## config.mk

```make
export PLATFORM = asap7
export DESIGN_NAME = iq_issue_sched
export DESIGN_NICKNAME = d
export VERILOG_FILES = /design/src/rtl/iq_issue_sched.sv
export SDC_FILE = /design/constraint.sdc
export NUM_CORES = 1
export LEC_CHECK = 0
export CAP_MARGIN = 0
export CORE_ASPECT_RATIO = 0.7
export CORE_MARGIN = 1
export CORE_UTILIZATION = 35
export CORNER = TC
export CTS_BUF_LIST = BUFx2_ASAP7_75t_R BUFx4_ASAP7_75t_R BUFx8_ASAP7_75t_R
export DETAILED_ROUTE_END_ITERATION = 10
export DONT_BUFFER_PORTS = 1
export SLEW_MARGIN = 10
export SYNTH_ARGS = -nofsm -noshare
export SYNTH_HDL_FRONTEND = slang
export SYNTH_SLANG_ARGS = --single-unit
```

## constraint.sdc

```tcl
# times in ps, capacitances in fF
create_clock -name clk -period 1357 [get_ports clk]
set_input_delay 339.25 -clock clk [delete_from_list [all_inputs] [get_ports clk]]
set_output_delay 339.25 -clock clk [all_outputs]
set_load 1 [all_outputs]
```

## src/rtl/iq_issue_sched.sv

```systemverilog
// Issue scheduler for a collapsing issue queue (index 0 = oldest).
// Tracks operand wakeups, writes back new ready bits, picks the oldest
// fully-ready entry for a single shared FU and generates the result wakeup
// for multi-cycle (non-pipelined) ops.
module iq_issue_sched #(
   parameter int unsigned N_ENTRIES = 8,
   parameter int unsigned TAG_WIDTH = 6,
   parameter int unsigned N_WAKEUP  = 2,
   parameter int unsigned LAT_WIDTH = 3,
   parameter int unsigned CTR_WIDTH = $clog2(N_ENTRIES) + 1
) (
   input  logic                           clk,
   input  logic                           rst,
   input  logic                           flush,
   input  logic [CTR_WIDTH-1:0]           entry_count,
   input  logic [N_ENTRIES*TAG_WIDTH-1:0] entry_src1_tag,
   input  logic [N_ENTRIES*TAG_WIDTH-1:0] entry_src2_tag,
   input  logic [N_ENTRIES-1:0]           entry_src1_rdy,
   input  logic [N_ENTRIES-1:0]           entry_src2_rdy,
   input  logic [N_ENTRIES*TAG_WIDTH-1:0] entry_dst_tag,
   input  logic [N_ENTRIES*LAT_WIDTH-1:0] entry_lat,
   input  logic [N_WAKEUP-1:0]            wakeup_valid,
   input  logic [N_WAKEUP*TAG_WIDTH-1:0]  wakeup_tag,
   input  logic                           fu_ready,
   output logic [N_ENTRIES-1:0]           rdy_wr_en,
   output logic [N_ENTRIES-1:0]           set_src1_rdy,
   output logic [N_ENTRIES-1:0]           set_src2_rdy,
   output logic [N_ENTRIES-1:0]           deq_sel_onehot,
   output logic                           deq_ready,
   output logic [TAG_WIDTH-1:0]           issue_dst_tag,
   output logic                           self_wakeup_valid,
   output logic [TAG_WIDTH-1:0]           self_wakeup_tag
);

   localparam int unsigned IdxW = (N_ENTRIES > 1) ? $clog2(N_ENTRIES) : 1;

   logic [CTR_WIDTH-1:0] count_clamped;
   logic [N_ENTRIES-1:0] valid, match1, match2, cand;
   logic [IdxW-1:0]      sel_idx;
   logic                 found;
   logic                 can_issue;
   logic [LAT_WIDTH-1:0] issue_lat;

   logic [LAT_WIDTH-1:0] busy_q, busy_d;
   logic [TAG_WIDTH-1:0] pend_tag_q, pend_tag_d;
   logic                 swk_valid_q, swk_valid_d;
   logic [TAG_WIDTH-1:0] swk_tag_q, swk_tag_d;

   // Occupancy decode, wakeup tag match and oldest-ready selection
   always_comb begin
      count_clamped = (entry_count > CTR_WIDTH'(N_ENTRIES)) ? CTR_WIDTH'(N_ENTRIES) : entry_count;
      valid   = '0;
      match1  = '0;
      match2  = '0;
      cand    = '0;
      sel_idx = '0;
      found   = 1'b0;
      for (int i = 0; i < N_ENTRIES; i++) begin
         valid[i] = (CTR_WIDTH'(i) < count_clamped);
         for (int k = 0; k < N_WAKEUP; k++) begin
            if (wakeup_valid[k] &&
                wakeup_tag[k*TAG_WIDTH +: TAG_WIDTH] == entry_src1_tag[i*TAG_WIDTH +: TAG_WIDTH])
               match1[i] = valid[i];
            if (wakeup_valid[k] &&
                wakeup_tag[k*TAG_WIDTH +: TAG_WIDTH] == entry_src2_tag[i*TAG_WIDTH +: TAG_WIDTH])
               match2[i] = valid[i];
         end
         // Same-cycle bypass: a source woken this cycle counts as ready
         cand[i] = valid[i] && (entry_src1_rdy[i] || match1[i]) && (entry_src2_rdy[i] || match2[i]);
      end
      for (int i = 0; i < N_ENTRIES; i++) begin
         if (cand[i] && !found) begin
            found   = 1'b1;
            sel_idx = IdxW'(i);
         end
      end
   end

   // Issue handshake and ready-bit write-back; everything quiet during reset
   always_comb begin
      can_issue      = !rst && !flush && (busy_q == '0) && fu_ready && found;
      deq_ready      = can_issue;
      deq_sel_onehot = can_issue ? (N_ENTRIES'(1) << sel_idx) : '0;
      issue_dst_tag  = can_issue ? entry_dst_tag[sel_idx*TAG_WIDTH +: TAG_WIDTH] : '0;
      issue_lat      = entry_lat[sel_idx*LAT_WIDTH +: LAT_WIDTH];
      set_src1_rdy   = rst ? '0 : (match1 & ~entry_src1_rdy);
      set_src2_rdy   = rst ? '0 : (match2 & ~entry_src2_rdy);
      // The issuing entry leaves the queue, so writing its ready bits is pointless
      rdy_wr_en      = (rst || flush) ? '0 : ((set_src1_rdy | set_src2_rdy) & ~deq_sel_onehot);
   end

   // Busy countdown and self-wakeup next state
   always_comb begin
      busy_d      = busy_q;
      pend_tag_d  = pend_tag_q;
      swk_valid_d = 1'b0;
      swk_tag_d   = swk_tag_q;
      if (busy_q != '0) begin
         busy_d = busy_q - LAT_WIDTH'(1);
         if (busy_q == LAT_WIDTH'(1)) begin
            swk_valid_d = 1'b1;
            swk_tag_d   = pend_tag_q;
         end
      end
      if (can_issue) begin
         if (issue_lat == '0) begin
            swk_valid_d = 1'b1;
            swk_tag_d   = issue_dst_tag;
         end else begin
            busy_d     = issue_lat;
            pend_tag_d = issue_dst_tag;
         end
      end
      // Flush kills the in-flight op and any wakeup it would produce
      if (flush) begin
         busy_d      = '0;
         swk_valid_d = 1'b0;
      end
   end

   // State registers with synchronous reset
   always_ff @(posedge clk) begin
      if (rst) begin
         busy_q      <= '0;
         pend_tag_q  <= '0;
         swk_valid_q <= 1'b0;
         swk_tag_q   <= '0;
      end else begin
         busy_q      <= busy_d;
         pend_tag_q  <= pend_tag_d;
         swk_valid_q <= swk_valid_d;
         swk_tag_q   <= swk_tag_d;
      end
   end

   assign self_wakeup_valid = swk_valid_q;
   assign self_wakeup_tag   = swk_tag_q;

endmodule

```

==> results_dict.tcl, run 1 <==
set metrics [dict create \
    status "finished, final reports clean" \
    layout.nets 808 \
    fin_crit_sh 0.835 \
    critPathCapture "issue_dst_tag[5]" \
    antenna_left 0 \
    cts-buffers-inserted 3 \
    grt_use_total 0.0970 \
    root_buffer "BUFx4" \
    grt_max_degree 26 \
    overflow 0 \
    cts-htree-levels 1 \
    first_pass_iters 4 \
    cp_num_cells 11 \
    crit_path_cell_trace "XOR2x2 -> OR4x1 -> OR4x1 -> NAND3x1 -> AO21x2 -> AO31x2 -> NAND2x1 -> AND2x2 -> AO222x2 -> OA22x2 -> AND2x2" \
    dieArea_um2 294 \
    drive_gt1_frac 0.471 \
    port_buffers 0 \
    r2r_end "self_wakeup_tag[0]" \
    tns_ps 0 \
    wire_per_inst_um 3.63 \
    crit_path_end_kind "output pin" \
    cpLargestDelayFamily "simple AND/OR/NAND/NOR gates" \
    tritoncts "done" \
    maxSlewHeadroom 0.500 \
    utilization 0.343 \
    tightest_slew_ps 160 \
    cts-resized-gates 0 \
    drv_cap 0 \
    clock_sinks 16 \
    synth_seq_cells 16 \
    die_w_um 20.1 \
    p_per_area_mw_per_mm2 1120 \
    total_power_uw 85.9 \
    use_m4 0.0517 \
    yosysSeqAreaShare 0.0583 \
    drtIter0Drc 97 \
    reg2reg_from "busy_q[0]" \
    clk_pin_slew_ps 20 \
    clk_latency_ps 50 \
    use_m3 0.168 \
    cp-start-kind "input port" \
    synth_area_per_cell_um2 0.125 \
    finalHoldViolCount 0 \
    cp.required_ps 1018 \
    num_rows 46 \
    busiest_layer "M2" \
    antennaDiodeCount 0 \
    crit_buf_inv 0 \
    syn2layout_area_growth_pct -4.08 \
    cts_hold_buf 0 \
    grt_pass1_vias 5718 \
    yosysTopAreaCellShare 0.319 \
    syn_nets 848 \
    r2r_cells 6 \
    core_um2 224 \
    yosys.area.top_type "XNOR2x2" \
    synth_cell_types 44 \
    grt_setup_unrepaired "false" \
    syn_area_um2 80.0 \
    max_freq_ghz 0.882 \
    grt_first_pass_wirelength_um 3500 \
    slowest_stage "NAND2x1" \
    hold_path_class "reg2reg" \
    synth_area_leaders "XNOR2x2, DFFHQNx1, AND3x1" \
    slew_violations 0 \
    crit_path_max_incr_delay_ps 67 \
    path_class "in2out" \
    viasPerCell 9.10 \
    layout_min_cycle_time_ps 1133 \
    initial_utilization 0.357 \
    dp_hpwl_um 2100 \
    r2r_setup_slack_ps 1020 \
    arrival_ps 794 \
    grtUsagem2 0.210 \
    power.leakage_nw 59.3 \
    drc_errors 0 \
    ys_warn_count 1 \
    vias 6303 \
    irDropWorstVdd_uv 396 \
    skew_ps 1.36 \
    io_pins 252 \
    wl_um 2520 \
    netlist_instances 642 \
    layout_common_cells "XNOR2x2, AND3x1, INVx1" \
    die_h_um 14.6 \
    cts_setup_buffers 0 \
    finalSetupViolCount 0 \
    cp_max_fo 22 \
    crit_start "wakeup_tag[11]" \
    layout_commonest_cell "XNOR2x2" \
    place_congestion 0.632 \
    clk_path_buf_depth 2 \
]
[synth_stat cells (all sizes together)]
library cell,n
XNOR2,167
AND3,49
BUF,45
INV,44
AND4,41
OA21,33
AND2,31
AO21,22
NOR2,20
OR3,19
XOR2,18
OA211,17
DFFHQN,16
NAND2,15
AO221,13
OAI21,12
AND5,11
AOI22,10
OR4,10
AOI21,9
OR2,8
AO22,7
AOI211,7
OAI22,4
AO31,2
AO32,2
NAND3,2
OA22,2
OA33,2
AO222,1
AOI221,1
OA31,1
OR5,1
[state kept, by name (all words and copies together), names as in the netlist]
name,count
pend_tag_q,6
busy_q,3
self_wakeup_valid,1
self_wakeup_tag,6
[final cells by class]
cell class,instances,area [µm²]
multi-input combinational,537,67.0
sequential,16,4.67
clock buffer,4,0.481
tap,92,2.68
inverter,44,1.92
fill,1022,147
[cell families (layout without fill, tap and decap cells)]
logic type	after synthesis	in the layout	share of synthesized area
AND/OR/NAND/NOR	207	207	0.243
AO/OA/AOI/OAI	145	145	0.222
flip-flops	16	16	0.0583
XOR/XNOR	185	185	0.373
buffers and inverters	89	48	0.104
[through the flow]
stage / hold WS, ps / instance area (µm²) / setup slack, ps / cells
2_1_floorplan: 63.9 / 80.0 / 287 / 642
3_3_place_gp: 65.5 / 76.3 / 242 / 689
3_5_place_dp: 66.7 / 76.3 / 237 / 689
4_1_cts: 64.1 / 76.7 / 236 / 693
5_1_grt: 68.1 / 76.7 / 213 / 693
6_report: 63.9 / 76.7 / 224 / 693
[how the worst min path moves through the flow]
stage                  startpoint  slack, ps  cells after the start            endpoint
6_report            pend_tag_q[2]         64                      3  self_wakeup_tag[2]
5_1_grt             pend_tag_q[2]         68                      3  self_wakeup_tag[2]
4_1_cts             pend_tag_q[2]         64                      3  self_wakeup_tag[2]
3_5_place_dp   self_wakeup_tag[1]         67                      2  self_wakeup_tag[1]
3_3_place_gp   self_wakeup_tag[2]         66                      2  self_wakeup_tag[2]
2_1_floorplan  self_wakeup_tag[1]         64                      2  self_wakeup_tag[1]
[worst reg2reg max path: stages (launching register included)]
cell	delay, ps
DFFHQNx1	73
AND5x1	58
OAI21x1	32
INVx1	37
AND4x2	70
AND2x2	36
OA21x2	20
[report_power, final]
group | total, mW | switching (mW) | internal, mW
clock | 0.0109 | 0.00449 | 0.00645
combinational | 0.0591 | 0.0232 | 0.0358
sequential | 0.0159 | 0.000577 | 0.0153
[per-layer routing]
| layer | routed length [µm] | part of all wire | up-vias |
|---|---|---|---|
| M5 | 274 | 0.11 | 2 |
| M3 | 973 | 0.39 | 607 |
| M6 | 0 | 0 | 0 |
| M2 | 901 | 0.36 | 3305 |
| M4 | 369 | 0.15 | 205 |
| M7 | 0 | 0 | - |
| M1 | - | - | 2184 |
Note: power is estimated with default switching activity, not from simulation.
==> inputs of run 2 (changes only) <==
==> constraint.sdc (replaced) <==
# times in ps, capacitances in fF
create_clock -name clk -period 920 [get_ports clk]
set_input_delay 230 -clock clk [delete_from_list [all_inputs] [get_ports clk]]
set_output_delay 230 -clock clk [all_outputs]
set_load 1 [all_outputs]
==> run 2 against run 1 <==
- clock power is 50% higher
- sequential share of layout area hardly changed
- global-route usage hardly changed
- sequential power is 47% higher
- utilization is 0.16 points higher
- routed wire length is 0.60% lower
- final cell count is 0.58% higher
- largest cell class unchanged
==> results_dict.tcl, run 2 (synthesized netlist as in run 1, its figures left out) <==
set metrics [dict create \
    status "finished, final reports clean" \
    tritoncts "done" \
    port_buffers 0 \
    hold_path_class "reg2reg" \
    seq_area_um2 4.67 \
    path_common_cell "AND4x1" \
    skew_ps 2.38 \
    clock_sinks 16 \
    grt_use_total 0.0974 \
    grt_pass1_vias 5846 \
    p_seq_frac 0.184 \
    num_rows 46 \
    cts-htree-levels 1 \
    grt_first_pass_wirelength_um 3490 \
    fill_cells 1063 \
    irDropWorstVdd_uv 569 \
    overflow 0 \
    multiInputGateArea_um2 67.0 \
    power.leakage_nw 59.9 \
    die_w_um 20.1 \
    antennaDiodeCount 0 \
    dieArea_um2 294 \
    crit_path_max_incr_delay_ps 52 \
    max_freq_ghz 1.14 \
    first_pass_iters 4 \
    syn2layout_area_growth_pct -3.64 \
    root_buffer "BUFx4" \
    place_congestion 0.625 \
    slew_violations 0 \
    tns_ps 0 \
    drc_errors 0 \
    path_class "in2out" \
    layout.nets 812 \
    finalHoldViolCount 0 \
    reg2reg_from "busy_q[0]" \
    drv_cap 0 \
    r2r_setup_slack_ps 583 \
    fin_crit_sh 0.957 \
    vias 6242 \
    grt_setup_unrepaired "false" \
    clk_pin_slew_ps 20 \
    r2r_end "self_wakeup_tag[4]" \
    crit_start "wakeup_tag[9]" \
    layout_commonest_cell "XNOR2x2" \
    cp_max_fo 23 \
    wl_um 2500 \
    p_comb_frac 0.688 \
    io_pins 252 \
    grt_max_degree 24 \
    clk_path_buf_depth 2 \
    cp.required_ps 690 \
    cts_hold_buf 0 \
    total_power_uw 127 \
    swShare 0.329 \
    intPower_uw 85.4 \
    dp_hpwl_um 2100 \
    antenna_left 0 \
    finalSetupViolCount 0 \
    drtIter0Drc 169 \
    cp-start-kind "input port" \
    p_sw_uw 41.9 \
    cts-buffers-inserted 3 \
    slowest_stage "OR4x2" \
    layout_common_cells "XNOR2x2, AND3x1, INVx1" \
    power.share.clock 0.128 \
    initial_utilization 0.357 \
    layout_min_cycle_time_ps 881 \
    cts-resized-gates 0 \
    viasPerCell 8.96 \
    clk_latency_ps 51 \
    drive_gt1_frac 0.474 \
    crit_path_end_kind "output pin" \
    maxSlewHeadroom 0.578 \
    tightest_slew_ps 135 \
    die_h_um 14.6 \
    arrival_ps 651 \
    wire_per_inst_um 3.59 \
    cts_setup_buffers 0 \
    p_per_area_mw_per_mm2 1650 \
    crit_path_cell_trace "XNOR2x2 -> AND4x1 -> AND4x1 -> OA33x2 -> AOI22x1 -> OR4x2 -> BUFx3 -> AND4x1 -> AO22x1 -> AO21x1 -> OA22x2 -> AND2x2" \
    r2r_cells 6 \
    critPathCapture "issue_dst_tag[5]" \
    core_um2 224 \
]
==> run 2: power groups by stage <==
stage | clock, mW | sequential (mW) | combinational [mW]
floorplan | 0 | 0.0241 | 0.0936
global placement | 0 | 0.0242 | 0.0862
detailed placement | 0 | 0.0242 | 0.0872
CTS | 0.0164 | 0.0234 | 0.0874
global route | 0.0171 | 0.0235 | 0.0907
finish | 0.0163 | 0.0234 | 0.0877
==> run 2: cell type report <==
cell class	instances	area share
inverter	44	0.0250
timing repair buffer	4	0.00454
tap	92	0.0348
multi-input combinational	537	0.869
clock buffer	4	0.00624
sequential	16	0.0605
==> run 2: critical path: cells and delay by family <==
| kind | cells | cell delay (ps) |
|---|---|---|
| and+or+nand+nor | 5 | 192 |
| buffers and inverters | 1 | 37 |
| AOI/OAI and AO/OA | 5 | 146 |
| xor gates and xnor gates | 1 | 33 |
==> run 2: per-layer routing <==
metal | up-vias | wire length [µm] | global-route usage
M1 | 2191 | - | -
M2 | 3232 | 873 | 0.204
M3 | 611 | 965 | 0.167
M4 | 206 | 378 | 0.0555
M5 | 2 | 286 | 0.0550
M6 | 0 | 0 | 0
M7 | - | 0 | 0
==> run 2: worst min path at each step <==
| stage | to | start | slack (ps) | cells past startpoint |
|---|---|---|---|---|
| after floorplan | self_wakeup_tag[1] | self_wakeup_tag[1] | 64 | 2 |
| after global placement | self_wakeup_tag[2] | self_wakeup_tag[2] | 65 | 2 |
| after detailed placement | self_wakeup_tag[2] | self_wakeup_tag[2] | 66 | 2 |
| after CTS | self_wakeup_tag[2] | pend_tag_q[2] | 65 | 3 |
| after global routing | self_wakeup_tag[2] | self_wakeup_tag[2] | 69 | 2 |
| final | self_wakeup_tag[2] | self_wakeup_tag[2] | 67 | 2 |
==> run 2: through the flow <==
step	instance area [µm²]	worst slack, ps	hold slack (ps)	utilization	cells
after floorplan	80.0	68.1	63.9	-	642
after global placement	76.6	58.4	65.2	0.342	693
after CTS	77.1	49.3	65.4	0.344	697
after global routing	77.1	30.8	69.3	0.344	697
final	77.1	39.5	67.0	0.344	697
after detailed placement	76.6	51.4	65.9	0.342	693
==> inputs of run 3 (changes only) <==
--- a/config.mk
+++ b/config.mk
@@ -13,7 +13,7 @@
 export CTS_BUF_LIST = BUFx2_ASAP7_75t_R BUFx4_ASAP7_75t_R BUFx8_ASAP7_75t_R
 export DETAILED_ROUTE_END_ITERATION = 10
 export DONT_BUFFER_PORTS = 1
-export SLEW_MARGIN = 10
+export SLEW_MARGIN = 20
 export SYNTH_ARGS = -nofsm -noshare
 export SYNTH_HDL_FRONTEND = slang
 export SYNTH_SLANG_ARGS = --single-unit
==> constraint.sdc (replaced) <==
# times in ps, capacitances in fF
create_clock -name clk -period 979 [get_ports clk]
set_input_delay 244.75 -clock clk [delete_from_list [all_inputs] [get_ports clk]]
set_output_delay 244.75 -clock clk [all_outputs]
set_load 2 [all_outputs]
==> run 3 against run 2 <==
- routed wire length increased by 0.52%
- cell area is 0.23% lower
- critical endpoint unchanged
- setup slack improved by 30 ps
==> results_dict.tcl, run 3 (synthesized netlist as in run 1, its figures left out) <==
set metrics [dict create \
    arrival_ps 665 \
    viasPerCell 8.95 \
    layout.nets 812 \
    wl_m2_um 865 \
    grt_max_degree 25 \
    grt_setup_unrepaired "false" \
    drtIter0Drc 87 \
    port_buffers 0 \
    p_per_area_mw_per_mm2 1510 \
    slew_violations 0 \
    dieArea_um2 294 \
    hold_path_class "reg2reg" \
    clk_path_buf_depth 2 \
    vias 6230 \
    clock_sinks 16 \
    holdPathEnd "self_wakeup_tag[2]" \
    first_pass_iters 4 \
    layout_min_cycle_time_ps 910 \
    fin_crit_sh 0.929 \
    antenna_left 0 \
    drv_cap 0 \
    irDropWorstVdd_uv 473 \
    cts_hold_buf 0 \
    hold_depth 2 \
    place_congestion 0.619 \
    cts_setup_buffers 0 \
    root_buffer "BUFx4" \
    tritoncts "done" \
    cts-resized-gates 0 \
    drc_errors 0 \
    tns_ps 0 \
    maxSlewHeadroom 0.588 \
    core_um2 224 \
    grt_pass1_vias 5935 \
    wl_um 2520 \
    cp_max_fo 24 \
    wl_m4_um 397 \
    die_h_um 14.6 \
    fill_cells 1045 \
    tightest_slew_ps 132 \
    hold_start "self_wakeup_tag[2]" \
    antennaDiodeCount 0 \
    layout_common_cells "XNOR2x2, AND3x1, INVx1" \
    grt_first_pass_wirelength_um 3540 \
    cp.required_ps 734 \
    dpl_cell_area_um2 76.6 \
    crit_path_end_kind "output pin" \
    cp-start-kind "input port" \
    path_class "in2out" \
    overflow 0 \
    reg2reg_from "busy_q[0]" \
    clk_pin_slew_ps 18 \
    fin_area_um2 76.9 \
    num_rows 46 \
    wl_m3_um 956 \
    r2r_end "self_wakeup_tag[4]" \
    io_pins 252 \
    finalSetupViolCount 0 \
    finalHoldViolCount 0 \
    grt_use_total 0.0984 \
    die_w_um 20.1 \
    drive_gt1_frac 0.474 \
    dp_hpwl_um 2100 \
    initial_utilization 0.357 \
    r2r_setup_slack_ps 638 \
    cts-buffers-inserted 3 \
    layout_commonest_cell "XNOR2x2" \
    status "finished, final reports clean" \
    power.leakage_nw 59.6 \
    cts-htree-levels 1 \
    wire_per_inst_um 3.62 \
    max_freq_ghz 1.10 \
    syn2layout_area_growth_pct -3.86 \
    skew_ps 1.49 \
    r2r_cells 6 \
    clk_latency_ps 49 \
]
[run 3: how the worst max path moves through the flow]
stage / start / end / slack [ps] / depth (start not counted)
finish: wakeup_tag[9] / issue_dst_tag[5] / 69 / 12
global route: wakeup_tag[6] / issue_dst_tag[1] / 56 / 12
CTS: wakeup_tag[9] / issue_dst_tag[5] / 78 / 12
detailed placement: wakeup_tag[9] / issue_dst_tag[5] / 78 / 12
global placement: wakeup_tag[6] / issue_dst_tag[1] / 83 / 12
floorplan: wakeup_tag[6] / issue_dst_tag[2] / 95 / 14
[run 3: final cells by class]
cell class                 count  area, µm²  area share
tap                           92       2.68      0.0349
multi-input combinational    537       67.0       0.871
sequential                    16       4.67      0.0607
clock buffer                   3      0.306     0.00398
inverter                      44       1.92      0.0250
timing repair buffer           4      0.350     0.00455
[run 3: per-stage QoR]
stage	setup WS, ps	utilization	power, mW	instances	hold WS [ps]
5_1_grt	56.4	0.343	0.120	696	70.3
4_1_cts	77.7	0.343	0.116	696	66.5
6_report	69.2	0.343	0.116	696	66.2
3_5_place_dp	78.1	0.342	0.105	693	65.9
2_1_floorplan	95.1	-	0.111	642	63.9
3_3_place_gp	82.7	0.342	0.104	693	65.2
[run 3: power breakdown]
group	internal [mW]	switching, mW
clock	0.00556	0.00580
sequential	0.0212	0.000795
combinational	0.0502	0.0329
total	0.0769	0.0395
[run 3: worst max-delay path, stage by stage]
cell and delay, ps:
XNOR2x2 33, AND4x1 30, AND4x1 38, OA33x2 37
AOI22x1 13, OR4x2 50, BUFx3 37, AND4x1 46
AO22x1 37, AO21x1 26, OA22x2 32, AND2x2 26
[run 3: routing by layer]
layer	global-route usage	part of all wire	vias to the layer above
M1	-	-	2194
M2	0.203	0.34	3206
M3	0.169	0.38	627
M4	0.0594	0.16	201
M5	0.0567	0.12	2
M6	0	0	0
M7	0	0	-
